<file path="config.mk">
export PLATFORM = ihp-sg13g2
export DESIGN_NAME = im_loader
export DESIGN_NICKNAME = d
export VERILOG_FILES = /design/src/rtl/im_loader_pkg.sv /design/src/rtl/im_loader_word_assembler.sv /design/src/rtl/im_loader.sv
export SDC_FILE = /design/constraint.sdc
export NUM_CORES = 1
export LEC_CHECK = 0
export ABC_AREA = 1
export BUFFER_PORTS_ARGS = -buffer_cell sg13g2_buf_2
export CAP_MARGIN = 20
export CORE_ASPECT_RATIO = 1.4
export CORE_MARGIN = 24
export CORE_UTILIZATION = 59
export CTS_CLUSTER_SIZE = 4
export DETAILED_ROUTE_END_ITERATION = 10
export GPL_TIMING_DRIVEN = 0
export PLACE_DENSITY = 0.87
export SLEW_MARGIN = 20
export SYNTH_ARGS = -nofsm -noshare
export SYNTH_HDL_FRONTEND = slang
export SYNTH_SLANG_ARGS = --single-unit
</file>
<file path="constraint.sdc">
create_clock -name clk -period 1.7 [get_ports clk]
set_input_delay 0.17 -clock clk [delete_from_list [all_inputs] [get_ports clk]]
set_output_delay 0.17 -clock clk [all_outputs]
set_load 0.02 [all_outputs]
</file>
<file path="src/rtl/im_loader_pkg.sv">
// rtl/im_loader_pkg.sv - shared types and default sizes for the instruction memory loader
package im_loader_pkg;

    localparam int DEFAULT_DEPTH  = 64;
    localparam int DEFAULT_ADDR_W = 6;
    localparam int WORD_BYTES     = 4;
    localparam int BYTE_CNT_W     = $clog2(WORD_BYTES);

    typedef enum logic [2:0] {
        IDLE  = 3'd0,
        LOAD  = 3'd1,
        WRITE = 3'd2,
        FILL  = 3'd3,
        DONE  = 3'd4
    } state_e;

endpackage

</file>
<file path="src/rtl/im_loader_word_assembler.sv">
// rtl/im_loader_word_assembler.sv - big-endian byte-to-word shift register with byte counter
//
// Ports:
//   clk, rst_n   clock, asynchronous active-low reset
//   clear_i      restart assembly (counter, word and last flag to zero)
//   shift_i      accept byte_i this cycle
//   byte_i       incoming byte, first byte of a word ends up in [31:24]
//   last_i       last flag of the incoming byte, captured on the 4th byte
//   word_o       assembled word
//   word_full_o  the byte shifted this cycle completes the word
//   last_o       last flag captured with the most recent complete word
module word_assembler
    import im_loader_pkg::*;
(
    input  logic        clk,
    input  logic        rst_n,
    input  logic        clear_i,
    input  logic        shift_i,
    input  logic [7:0]  byte_i,
    input  logic        last_i,
    output logic [31:0] word_o,
    output logic        word_full_o,
    output logic        last_o
);

    localparam logic [BYTE_CNT_W-1:0] CNT_MAX = BYTE_CNT_W'(WORD_BYTES - 1);

    logic [31:0]           word_q;
    logic [BYTE_CNT_W-1:0] cnt_q;
    logic                  last_q;

    always_ff @(posedge clk or negedge rst_n) begin
        if (!rst_n) begin
            word_q <= '0;
            cnt_q  <= '0;
            last_q <= 1'b0;
        end else if (clear_i) begin
            word_q <= '0;
            cnt_q  <= '0;
            last_q <= 1'b0;
        end else if (shift_i) begin
            word_q <= {word_q[23:0], byte_i};
            // Counter wraps to zero after the 4th byte, ready for the next word.
            cnt_q  <= cnt_q + 1'b1;
            if (cnt_q == CNT_MAX) begin
                last_q <= last_i;
            end
        end
    end

    assign word_o      = word_q;
    assign word_full_o = shift_i && (cnt_q == CNT_MAX);
    assign last_o      = last_q;

endmodule

</file>
<file path="src/rtl/im_loader.sv">
// rtl/im_loader.sv - boot loader filling instruction memory from a byte stream, then zero-filling
//
// Ports:
//   clk, rst_n        clock, asynchronous active-low reset
//   start             begin a load (honoured in IDLE or DONE only)
//   byte_in/valid/last/ready   byte stream handshake, big-endian packing
//   im_we/addr/wdata  instruction memory write port
//   word_count        program words written (fill excluded), saturates at DEPTH
//   cpu_hold, busy    high while loading, writing or filling
//   done              load finished, held until next start
//   err               malformed stream, sticky until next start
module im_loader
    import im_loader_pkg::*;
#(
    parameter int DEPTH  = DEFAULT_DEPTH,
    parameter int ADDR_W = DEFAULT_ADDR_W
) (
    input  logic              clk,
    input  logic              rst_n,
    input  logic              start,
    input  logic [7:0]        byte_in,
    input  logic              byte_valid,
    input  logic              byte_last,
    output logic              byte_ready,
    output logic              im_we,
    output logic [ADDR_W-1:0] im_addr,
    output logic [31:0]       im_wdata,
    output logic [ADDR_W:0]   word_count,
    output logic              cpu_hold,
    output logic              busy,
    output logic              done,
    output logic              err
);

    localparam logic [ADDR_W-1:0] LAST_ADDR = ADDR_W'(DEPTH - 1);
    localparam logic [ADDR_W:0]   WC_MAX    = (ADDR_W + 1)'(DEPTH);

    state_e            state_q, state_d;
    logic [ADDR_W-1:0] addr_q, addr_d;
    logic [ADDR_W:0]   wc_q, wc_d;
    logic              err_q, err_d;

    logic        clear;
    logic        shift;
    logic [31:0] word;
    logic        word_full;
    logic        last_q;

    // Kept outside the FSM process so word_full (which depends on shift)
    // does not loop back into the block that produces shift.
    assign clear = start && ((state_q == IDLE) || (state_q == DONE));
    assign shift = (state_q == LOAD) && byte_valid;

    word_assembler u_word_assembler (
        .clk         (clk),
        .rst_n       (rst_n),
        .clear_i     (clear),
        .shift_i     (shift),
        .byte_i      (byte_in),
        .last_i      (byte_last),
        .word_o      (word),
        .word_full_o (word_full),
        .last_o      (last_q)
    );

    always_ff @(posedge clk or negedge rst_n) begin
        if (!rst_n) begin
            state_q <= IDLE;
            addr_q  <= '0;
            wc_q    <= '0;
            err_q   <= 1'b0;
        end else begin
            state_q <= state_d;
            addr_q  <= addr_d;
            wc_q    <= wc_d;
            err_q   <= err_d;
        end
    end

    always_comb begin
        state_d = state_q;
        addr_d  = addr_q;
        wc_d    = wc_q;
        err_d   = err_q;
        case (state_q)
            IDLE, DONE: begin
                if (start) begin
                    state_d = LOAD;
                    addr_d  = '0;
                    wc_d    = '0;
                    err_d   = 1'b0;
                end
            end
            LOAD: begin
                if (shift) begin
                    if (word_full) begin
                        state_d = WRITE;
                    end else if (byte_last) begin
                        // Last byte mid-word: partial word is discarded, no fill.
                        err_d   = 1'b1;
                        state_d = DONE;
                    end
                end
            end
            WRITE: begin
                if (wc_q != WC_MAX) begin
                    wc_d = wc_q + 1'b1;
                end
                if (addr_q == LAST_ADDR) begin
                    // Memory full: a missing last flag means the program overflows.
                    state_d = DONE;
                    if (!last_q) begin
                        err_d = 1'b1;
                    end
                end else begin
                    addr_d  = addr_q + 1'b1;
                    state_d = last_q ? FILL : LOAD;
                end
            end
            FILL: begin
                if (addr_q == LAST_ADDR) begin
                    state_d = DONE;
                end else begin
                    addr_d = addr_q + 1'b1;
                end
            end
            default: begin
                state_d = IDLE;
            end
        endcase
    end

    assign byte_ready = (state_q == LOAD);
    assign im_we      = (state_q == WRITE) || (state_q == FILL);
    assign im_addr    = addr_q;
    assign im_wdata   = (state_q == WRITE) ? word : 32'h0;
    assign word_count = wc_q;
    assign busy       = (state_q == LOAD) || (state_q == WRITE) || (state_q == FILL);
    assign cpu_hold   = busy;
    assign done       = (state_q == DONE);
    assign err        = err_q;

endmodule

</file>
==> impl_results.md, run 1 <==
* Max-fanout violation count at 0
* Cts hold-fix bufs at 0
* Net Switching at 1.12 mW
* Kind of critical path: flop to output pin
* Clock latency on the worst-skew pair at 0.22 ns
* Die height at 154 um
* Drt pass-1 iters at 4
* Hold Path Sink: u_word_assembler.word_o[2]
* Metal3 WL at 3.83 mm
* CTS root buffer: buf_4
* CTS tree: done
* Core Box Area at 0.00774 mm^2
* Area delta synth->final at 18.8%
* Final Max Slew Viols at 0
* DRC viols at 0
* CTS clk-pin slew, worst paths at 0.05 ns
* GP Congestion at 0.523
* Tot GR Track Use at 7.32%
* Synth top area share at 53.5%
* DR WL/cell at 22.8 um
* Seq/Total Area, Yosys at 53.5%
* Vias in the first global route at 2384
* WL Metal2 at 5.37 mm
* Row count at 27
* Crit path time final at 1.56 ns
* Antenna cell count at 0
* # IOs at 64
* Max cap viols at 0
* Hold path depth at 3
* Max Buffers Root-to-Sink at 2
* Clock group share of total power at 11.4%
* Reg power frac at 60.8%
* Initial antenna violation count at 0
* Max Clk Rate at 0.640 GHz
* Port Buffers at 63
* Req. time, crit path at 1.53 ns
* # setup viols final at 0
* Switching Fraction at 28.3%
* Global-route wire length before repair at 15.6 mm
* Metal4 routed WL at 694 um
* Status: finished clean
* Nets at 447
* DP Wirelength at 8.17 mm
* Die width at 124 um
* Synth warnings at 1
* Most common cell after layout, fill and taps aside: buf_2
* Global route total overflow at 0
* CP Capture Type: output pin
* Slew margin rel. at 90.6%
* CTS Buf Count at 9
* Setup tns final at 0 ns
* Cell Pwr Density at 701 mW/mm^2
* RR Endpoint: word_count[3]
* Synthesized instance count at 338
* Critical-path maximum fanout at 8
* Fin cells at 436
* Fraction of layout cells with a size suffix above 1 at 23.2%
* Largest net degree at the start of global routing at 9
* Initial Utilization at 61.5%
* Max rail drop VDD at 9.37 mV
* CP Launch Type: flop
* Static Leak at 157 nW
* Final Cycle Share at 91.9%
* Die ar. at 0.0191 mm^2
* Clock sinks at 52
* Drt total wl at 9.93 mm
* Initial DRC count at 204
* Worst Hold Launch: byte_in[2]
* ANT nets after route at 0
* Area contributors post-synth: dfrbpq_1 53%, nand2_1 11%, nor2_1 8.7%
* RSZ-0062 raised after global routing: false
* Comb power frac at 27.8%
* Pint at 2.84 mW
* Worst reg2reg path depth at 8
* Worst Tran Pin Value at 0.235 ns
* Cell taking the most area after synthesis: dfrbpq_1
* Max Clock Skew at 0.00524 ns
* Most frequent cells in the layout: 75 x buf_2, 73 x nand2_1, 57 x nor2_1
* Fin Hold WS at 0.111 ns
* H-tree level count at 3
* Critical path arrival at 1.39 ns
* DP Cell Count at 422
* Mean post-synth cell area at 14.1 um^2
* Flops & latches, synth at 52
* Netlist Area Pre-Place at 0.00476 mm^2
* Via Count at 2462
* Vias per std cell at 5.65
* Netlist cell types at 18
* Worst Hold Class: primary input to flop
* Final Hold Fails at 0
* Reg2Reg Setup Slack at 0.42 ns
* Post-route cell area at 0.00566 mm^2
* Placed cell areas at 0.00549 mm^2
* Tap cells at 0
* Mapped Nets at 351
* FF-to-FF Start: state_q[1]
-- state kept, by name, indices dropped and copies added (netlist names) --
name	cells
u_word_assembler.last_o	1
u_word_assembler.cnt_q	2
u_word_assembler.word_o	32
err	1
im_addr	6
state_q	3
word_count	7
-- how the worst max path moves through the flow --
| stage | from | end | slack (ns) | cells after the start |
|---|---|---|---|---|
| global route | state_q[2] | im_wdata[24] | 0.006 | 8 |
| finish | state_q[2] | im_wdata[24] | 0.14 | 8 |
| detailed placement | state_q[2] | im_wdata[24] | 0.21 | 8 |
| CTS | state_q[0] | im_wdata[8] | 0.02 | 8 |
| floorplan | state_q[0] | state_q[0] | 0.71 | 8 |
| global placement | state_q[2] | im_wdata[24] | 0.48 | 6 |
-- per-layer routing --
metal / track usage, % / share of wire, %
Metal2: 20.8 / 54
Metal3: 9.84 / 39
Metal4: 0 / 7.0
Metal5: 0 / 0.38
-- critical path, cell delays in order (launching register included) --
cell and delay, ns:
dfrbpq_2 0.22, inv_1 0.08, nand3_1 0.15, buf_4 0.12, buf_2 0.12, buf_1 0.12
buf_2 0.13, nor2_1 0.10, buf_2 0.13
-- cell families after synthesis --
family | count (synthesis) | share of synthesized area [%]
AND/OR/NAND/NOR | 176 | 29.3
buffers and inverters | 62 | 8.11
flip-flops | 52 | 53.5
AO/OA/AOI/OAI | 48 | 9.14
-- cells in the mapped netlist --
library cell,number
nand3_1,19
nor2_2,1
nor2_1,57
inv_1,47
buf_4,1
buf_1,4
inv_2,2
dfrbpq_1,52
nand2_1,73
nor2b_2,3
nor3_2,1
nand2_2,7
buf_2,8
nor2b_1,6
o21ai_1,39
nor3_1,6
nand2b_1,3
a21oi_1,9
-- stage by stage --
step | total power [mW] | worst slack [ns] | util, %
floorplan | 3.13 | 0.710 | -
global placement | 3.42 | 0.476 | 68.9
detailed placement | 3.53 | 0.213 | 70.9
CTS | 3.98 | 0.0224 | 73.0
global route | 4.21 | 0.00602 | 73.1
finish | 3.97 | 0.138 | 73.1
-- repair_timing --
action                     4_1_cts  5_1_grt
gates resized for setup          1        5
setup buffers                    1        0
setup endpoints to repair       18       24
pin swaps                        1        1
-- final cells by class --
cell class	instances	area [um^2]
flip-flops and latches	52	2550
fillers	383	2080
multi-input cells	224	1830
repair buffers	85	738
inverters	49	270
clock buffers	9	131
plain buffers	13	116
clock inverters	4	21.8
-- power by group through the flow --
| stage | logic (mW) | clock network [mW] | registers, mW |
|---|---|---|---|
| 5_1_grt | 1.25 | 0.508 | 2.45 |
| 4_1_cts | 1.11 | 0.468 | 2.41 |
| 3_3_place_gp | 1.00 | 0 | 2.42 |
| 2_1_floorplan | 0.709 | 0 | 2.42 |
| 6_report | 1.10 | 0.452 | 2.41 |
| 3_5_place_dp | 1.10 | 0 | 2.43 |
Note: power is estimated with default switching activity, not from simulation.
==> run 2: changes to the inputs <==
==> constraint.sdc (replaced) <==
create_clock -name clk -period 1.7 [get_ports clk]
set_input_delay 0.17 -clock clk [delete_from_list [all_inputs] [get_ports clk]]
set_output_delay 0.17 -clock clk [all_outputs]
set_load 0.005 [all_outputs]
==> run 2 against run 1 <==
  * Clock power barely moved
  * Die area stayed put
  * Via count up 1.3%
  * Wire length hardly changed
  * Cell count unchanged
  * Combinational power is 5% lower
  * Largest power group unchanged
  * Core utilization about the same
  * First-iteration DRC count increased by 2.5%
  * Worst hold slack worse by 0.0040 ns
  * Clock skew increased by 0.00056 ns
  * Design area is essentially flat
  * Maximum frequency grew 1.8%
==> impl_results.md, run 2 (same netlist as run 1, synthesis figures left out) <==
* # IOs at 64
* Slew margin rel. at 90.6%
* Final Max Slew Viols at 0
* Status: finished clean
* CP Cell Sequence: inv_1 > nand3_1 > buf_4 > buf_2 > buf_1 > buf_2 > nor2_1 > buf_2
* Setup tns final at 0 ns
* Critical path arrival at 1.36 ns
* Max Clock Skew at 0.00580 ns
* CTS tree: done
* Overall power at 3.90 mW
* Antenna cell count at 0
* ANT nets after route at 0
* # setup viols final at 0
* Via Count at 2493
* Max rail drop VDD at 9.42 mV
* CP Capture Type: output pin
* Initial antenna violation count at 0
* Static Leak at 157 nW
* Critical Path Most Common Cell: buf_2
* Kind of critical path: flop to output pin
* Die height at 154 um
* CTS Buf Count at 9
* Die ar. at 0.0191 mm^2
* RSZ-0062 raised after global routing: false
* Most common cell after layout, fill and taps aside: buf_2
* Cell Pwr Density at 690 mW/mm^2
* GP Congestion at 0.523
* Tap cells at 0
* Worst Tran Pin Value at 0.235 ns
* Area delta synth->final at 18.7%
* Initial DRC count at 209
* DRC viols at 0
* Max reg flops at 32
* Max Clk Rate at 0.652 GHz
* Max-fanout violation count at 0
* DP Wirelength at 8.17 mm
* Row count at 27
* Metal3 WL at 3.84 mm
* CP Launch Type: flop
* Worst path slowest cell: dfrbpq_1
* Max Buffers Root-to-Sink at 2
* CTS clk-pin slew, worst paths at 0.05 ns
* Largest net degree at the start of global routing at 9
* Die width at 124 um
* Initial Utilization at 61.5%
* Dpl ws at 0.237 ns
* Final Hold Fails at 0
* Crit path max-delay family: buffers and inverters
* Final Cycle Share at 90.2%
* Fillers at 384
* Nets at 447
* Worst Hold Class: primary input to flop
* H-tree level count at 3
* Global route total overflow at 0
* Most frequent cells in the layout: 75 x buf_2, 73 x nand2_1, 57 x nor2_1
* Max cap viols at 0
* Largest stage delay on the critical path at 0.23 ns
* WL Metal2 at 5.33 mm
* Fraction of layout cells with a size suffix above 1 at 22.9%
* Critical-path maximum fanout at 8
* Vias per std cell at 5.72
* Drt total wl at 9.93 mm
* CTS root buffer: buf_4
* Clock latency on the worst-skew pair at 0.23 ns
* DR WL/cell at 22.8 um
* Clock sinks at 52
* Top sig layer: Metal5
* Global-route wire length before repair at 15.6 mm
* Core Box Area at 0.00774 mm^2
* Req. time, crit path at 1.53 ns
* Drt pass-1 iters at 4
* Metal4 routed WL at 732 um
* Port Buffers at 63
* Tot GR Track Use at 7.32%
* Setup ws final at 0.166 ns
* Critical path buffers and inverters at 6
* Vias in the first global route at 2384
* Crit path time final at 1.53 ns
run 2: changes by cell type in the layout (fill, tap and decap cells not counted):
cell,change
dfrbpq_2,-1
dfrbpq_1,+1
run 2: final timing paths:
check                           slack (ns)                       from  depth (start not counted)                    endpoint
worst max-delay path                  0.17                 state_q[0]                          8                im_wdata[24]
worst min-delay path                  0.11                 byte_in[2]                          3  u_word_assembler.word_o[2]
worst max register to register        0.43                 state_q[1]                          8               word_count[3]
worst min register to register        0.29  u_word_assembler.cnt_q[1]                          2   u_word_assembler.cnt_q[1]
max in group asynchronous             1.00                      rst_n                          4  u_word_assembler.word_o[1]
min in group asynchronous             0.35                      rst_n                          2               word_count[6]
run 2: repair_timing:
action | in CTS | in global routing
endpoints found under the setup margin | 3 | 24
hold buffers | 0 | 0
gates resized for setup | 0 | 5
pin swaps | 1 | 1
hold endpoints to repair | 0 | 0
setup buffers | 1 | 0
run 2: layer usage:
metal	vias to the layer above	track usage [%]
Metal2	1117	20.8
Metal3	95	9.84
Metal5	-	0
Metal4	3	0
Metal1	1278	-
run 2: final cells by class:
type	count	area, um^2	area share, %
inverters	49	270	4.78
multi-input cells	224	1830	32.3
repair buffers	85	738	13.1
flip-flops and latches	52	2550	45.1
clock inverters	4	21.8	0.385
clock buffers	9	131	2.31
plain buffers	13	116	2.05
run 2: power breakdown:
part	total, mW	switching, mW	internal, mW
Combinational	1.04	0.647	0.388
Clock	0.455	0.253	0.202
Sequential	2.41	0.162	2.25
run 2: through the flow:
stage          util, %  cell area (um^2)  hold slack (ns)  instances
2_1_floorplan        -              4760            0.262        338
3_5_place_dp      70.9              5490            0.279        422
4_1_cts           72.9              5650           0.0950        436
5_1_grt           73.1              5660           0.0873        436
3_3_place_gp      68.9              5330            0.271        401
6_report          73.1              5660            0.107        436
run 2: worst register-to-register path, stage delays in order (launching register included):
cell and delay, ns:
dfrbpq_1 0.25, nor2_2 0.07, buf_1 0.16, nand2_2 0.06, buf_2 0.09, buf_1 0.18
nor2b_2 0.18, inv_2 0.07, o21ai_1 0.08
==> run 3: changes to the inputs <==
--- a/config.mk
+++ b/config.mk
@@ -11,9 +11,10 @@
 export CORE_ASPECT_RATIO = 1.4
 export CORE_MARGIN = 24
-export CORE_UTILIZATION = 59
+export CORE_UTILIZATION = 60
+export CTS_BUF_LIST = sg13g2_buf_2
 export CTS_CLUSTER_SIZE = 4
 export DETAILED_ROUTE_END_ITERATION = 10
 export GPL_TIMING_DRIVEN = 0
-export PLACE_DENSITY = 0.87
+export PLACE_DENSITY = 0.89
 export SLEW_MARGIN = 20
 export SYNTH_ARGS = -nofsm -noshare
==> constraint.sdc (replaced) <==
create_clock -name clk -period 1.7 [get_ports clk]
set_input_delay 0.17 -clock clk [delete_from_list [all_inputs] [get_ports clk]]
set_output_delay 0.17 -clock clk [all_outputs]
set_load 0.05 [all_outputs]
==> run 3 against run 2 <==
  * Core utilization rose by 3.0 points
  * Critical path depth did not move
  * Via count rose by 1.5%
  * First-iteration DRC count grew 34%
  * Non-clock buffer count rose by 6
  * Critical path type unchanged
  * Highest routed layer is now Metal4
==> impl_results.md, run 3 (same netlist as run 1, synthesis figures left out) <==
* Req. time, crit path at 1.53 ns
* RSZ-0062 raised after global routing: true
* Static Leak at 149 nW
* Initial DRC count at 281
* Tot GR Track Use at 7.75%
* CP Capture Type: output pin
* DP Wirelength at 8.29 mm
* Worst Hold Launch: byte_in[2]
* Most common cell after layout, fill and taps aside: nand2_1
* Comb power frac at 32.3%
* Max Clock Skew at 0.0123 ns
* Area delta synth->final at 22.1%
* GP Congestion at 0.518
* Max rail drop VDD at 10.0 mV
* Setup ws final at 0.127 ns
* Slew margin rel. at 90.1%
* Drt pass-1 iters at 4
* Worst reg2reg path depth at 10
* RR Endpoint: word_count[4]
* Fin cells at 442
* Setup tns final at 0 ns
* Status: finished clean
* Overall power at 4.08 mW
* # setup viols final at 0
* Crit path time final at 1.57 ns
* Cell Pwr Density at 701 mW/mm^2
* Via Count at 2531
* Max Clk Rate at 0.636 GHz
* Nets at 453
* CTS Buf Count at 9
* Initial antenna violation count at 0
* FF-to-FF Start: state_q[0]
* CP Launch Type: flop
* Max cap viols at 0
* Worst Hold Class: primary input to flop
* Clock latency on the worst-skew pair at 0.26 ns
* Drt total wl at 10.6 mm
* CTS root buffer: buf_2
* CTS clk-pin slew, worst paths at 0.08 ns
* Global route total overflow at 0
* Core Box Area at 0.00764 mm^2
* Pint at 2.77 mW
* Hold path depth at 3
* H-tree level count at 3
* Vias per std cell at 5.73
* Critical-path maximum fanout at 8
* CTS tree: done
* Worst Tran Pin Value at 0.248 ns
* Tap cells at 0
* Final Max Slew Viols at 0
* DP Cell Count at 422
* Clock group share of total power at 9.0%
* Hold Path Sink: u_word_assembler.word_o[2]
* Clock sinks at 52
* DR WL/cell at 23.9 um
* Initial Utilization at 62.3%
* Fraction of layout cells with a size suffix above 1 at 24.0%
* Reg power frac at 58.7%
* Most frequent cells in the layout: 73 x nand2_1, 66 x buf_2, 53 x nor2_1
* Critical path arrival at 1.40 ns
* Placed cell areas at 0.00549 mm^2
* Port Buffers at 63
* ANT nets after route at 0
* # IOs at 64
* DRC viols at 0
* Max reg flops at 32
* Global-route wire length before repair at 16.5 mm
* Final Hold Fails at 0
* Final Cycle Share at 92.5%
* Die width at 123 um
* Core Util, Final at 76.1%
* Largest net degree at the start of global routing at 9
* Multi-input gate area at 0.00184 mm^2
* Row count at 27
* Antenna cell count at 0
* Max-fanout violation count at 0
* Vias in the first global route at 2438
* Kind of critical path: flop to output pin
* Register Area at 0.00255 mm^2
* Fin Hold WS at 0.0705 ns
* Reg2Reg Setup Slack at 0.26 ns
* Die height at 153 um
* Dpl ws at 0.197 ns
* Die ar. at 0.0189 mm^2
* Switching Fraction at 32.1%
* Fillers at 345
* Max Buffers Root-to-Sink at 2
* Net Switching at 1.31 mW
* Post-route cell area at 0.00582 mm^2
run 3: cell count changes in the layout (fill, tap and decap cells not counted), sizes merged:
cell / previous run / this run
buf: 107 / 113
run 3: timing repair:
item / 4_1_cts / 5_1_grt
hold buffers: 0 / 0
pin swaps: 1 / 1
endpoints found under the setup margin: 24 / 24
endpoints found under the hold margin: 0 / 0
setup buffers: 1 / 6
resized for setup: 13 / 22
run 3: worst max path at each step:
stage                     startpoint            to  slack (ns)
after floorplan           state_q[0]    state_q[0]        0.53
after global placement    state_q[2]  im_wdata[24]        0.42
after detailed placement  state_q[0]  im_wdata[24]        0.20
after CTS                 state_q[2]  im_wdata[24]        0.05
after global routing      state_q[2]  im_wdata[20]       -0.01
final                     state_q[2]  im_wdata[15]        0.13
run 3: worst max-delay path: stages (launching register included):
cell      delay, ns
dfrbpq_2       0.22
inv_1          0.07
nand3_1        0.16
buf_4          0.12
buf_2          0.11
buf_1          0.12
buf_4          0.12
nor2_1         0.06
buf_2          0.15
run 3: per-layer routing:
metal   part of all wire [%]  wire length, um  up-vias  track usage [%]
Metal4                   6.0              633        0            0.147
Metal1                     -                -     1297                -
Metal5                     0                0        -                0
Metal3                    39             4170       94             10.3
Metal2                    55             5780     1140             22.1
run 3: area by class of cell:
class	count	share of cell area, %
clock buffers	9	1.40
clock inverters	4	0.374
flip-flops and latches	52	43.9
repair buffers	91	16.0
plain buffers	13	2.03
inverters	49	4.65
multi-input cells	224	31.7
run 3: power by group through the flow:
stage	sequential (mW)	clock, mW	combinational [mW]
floorplan	2.48	0	0.786
global route	2.42	0.415	1.46
detailed placement	2.43	0	1.25
CTS	2.39	0.373	1.26
global placement	2.42	0	1.13
finish	2.39	0.368	1.32
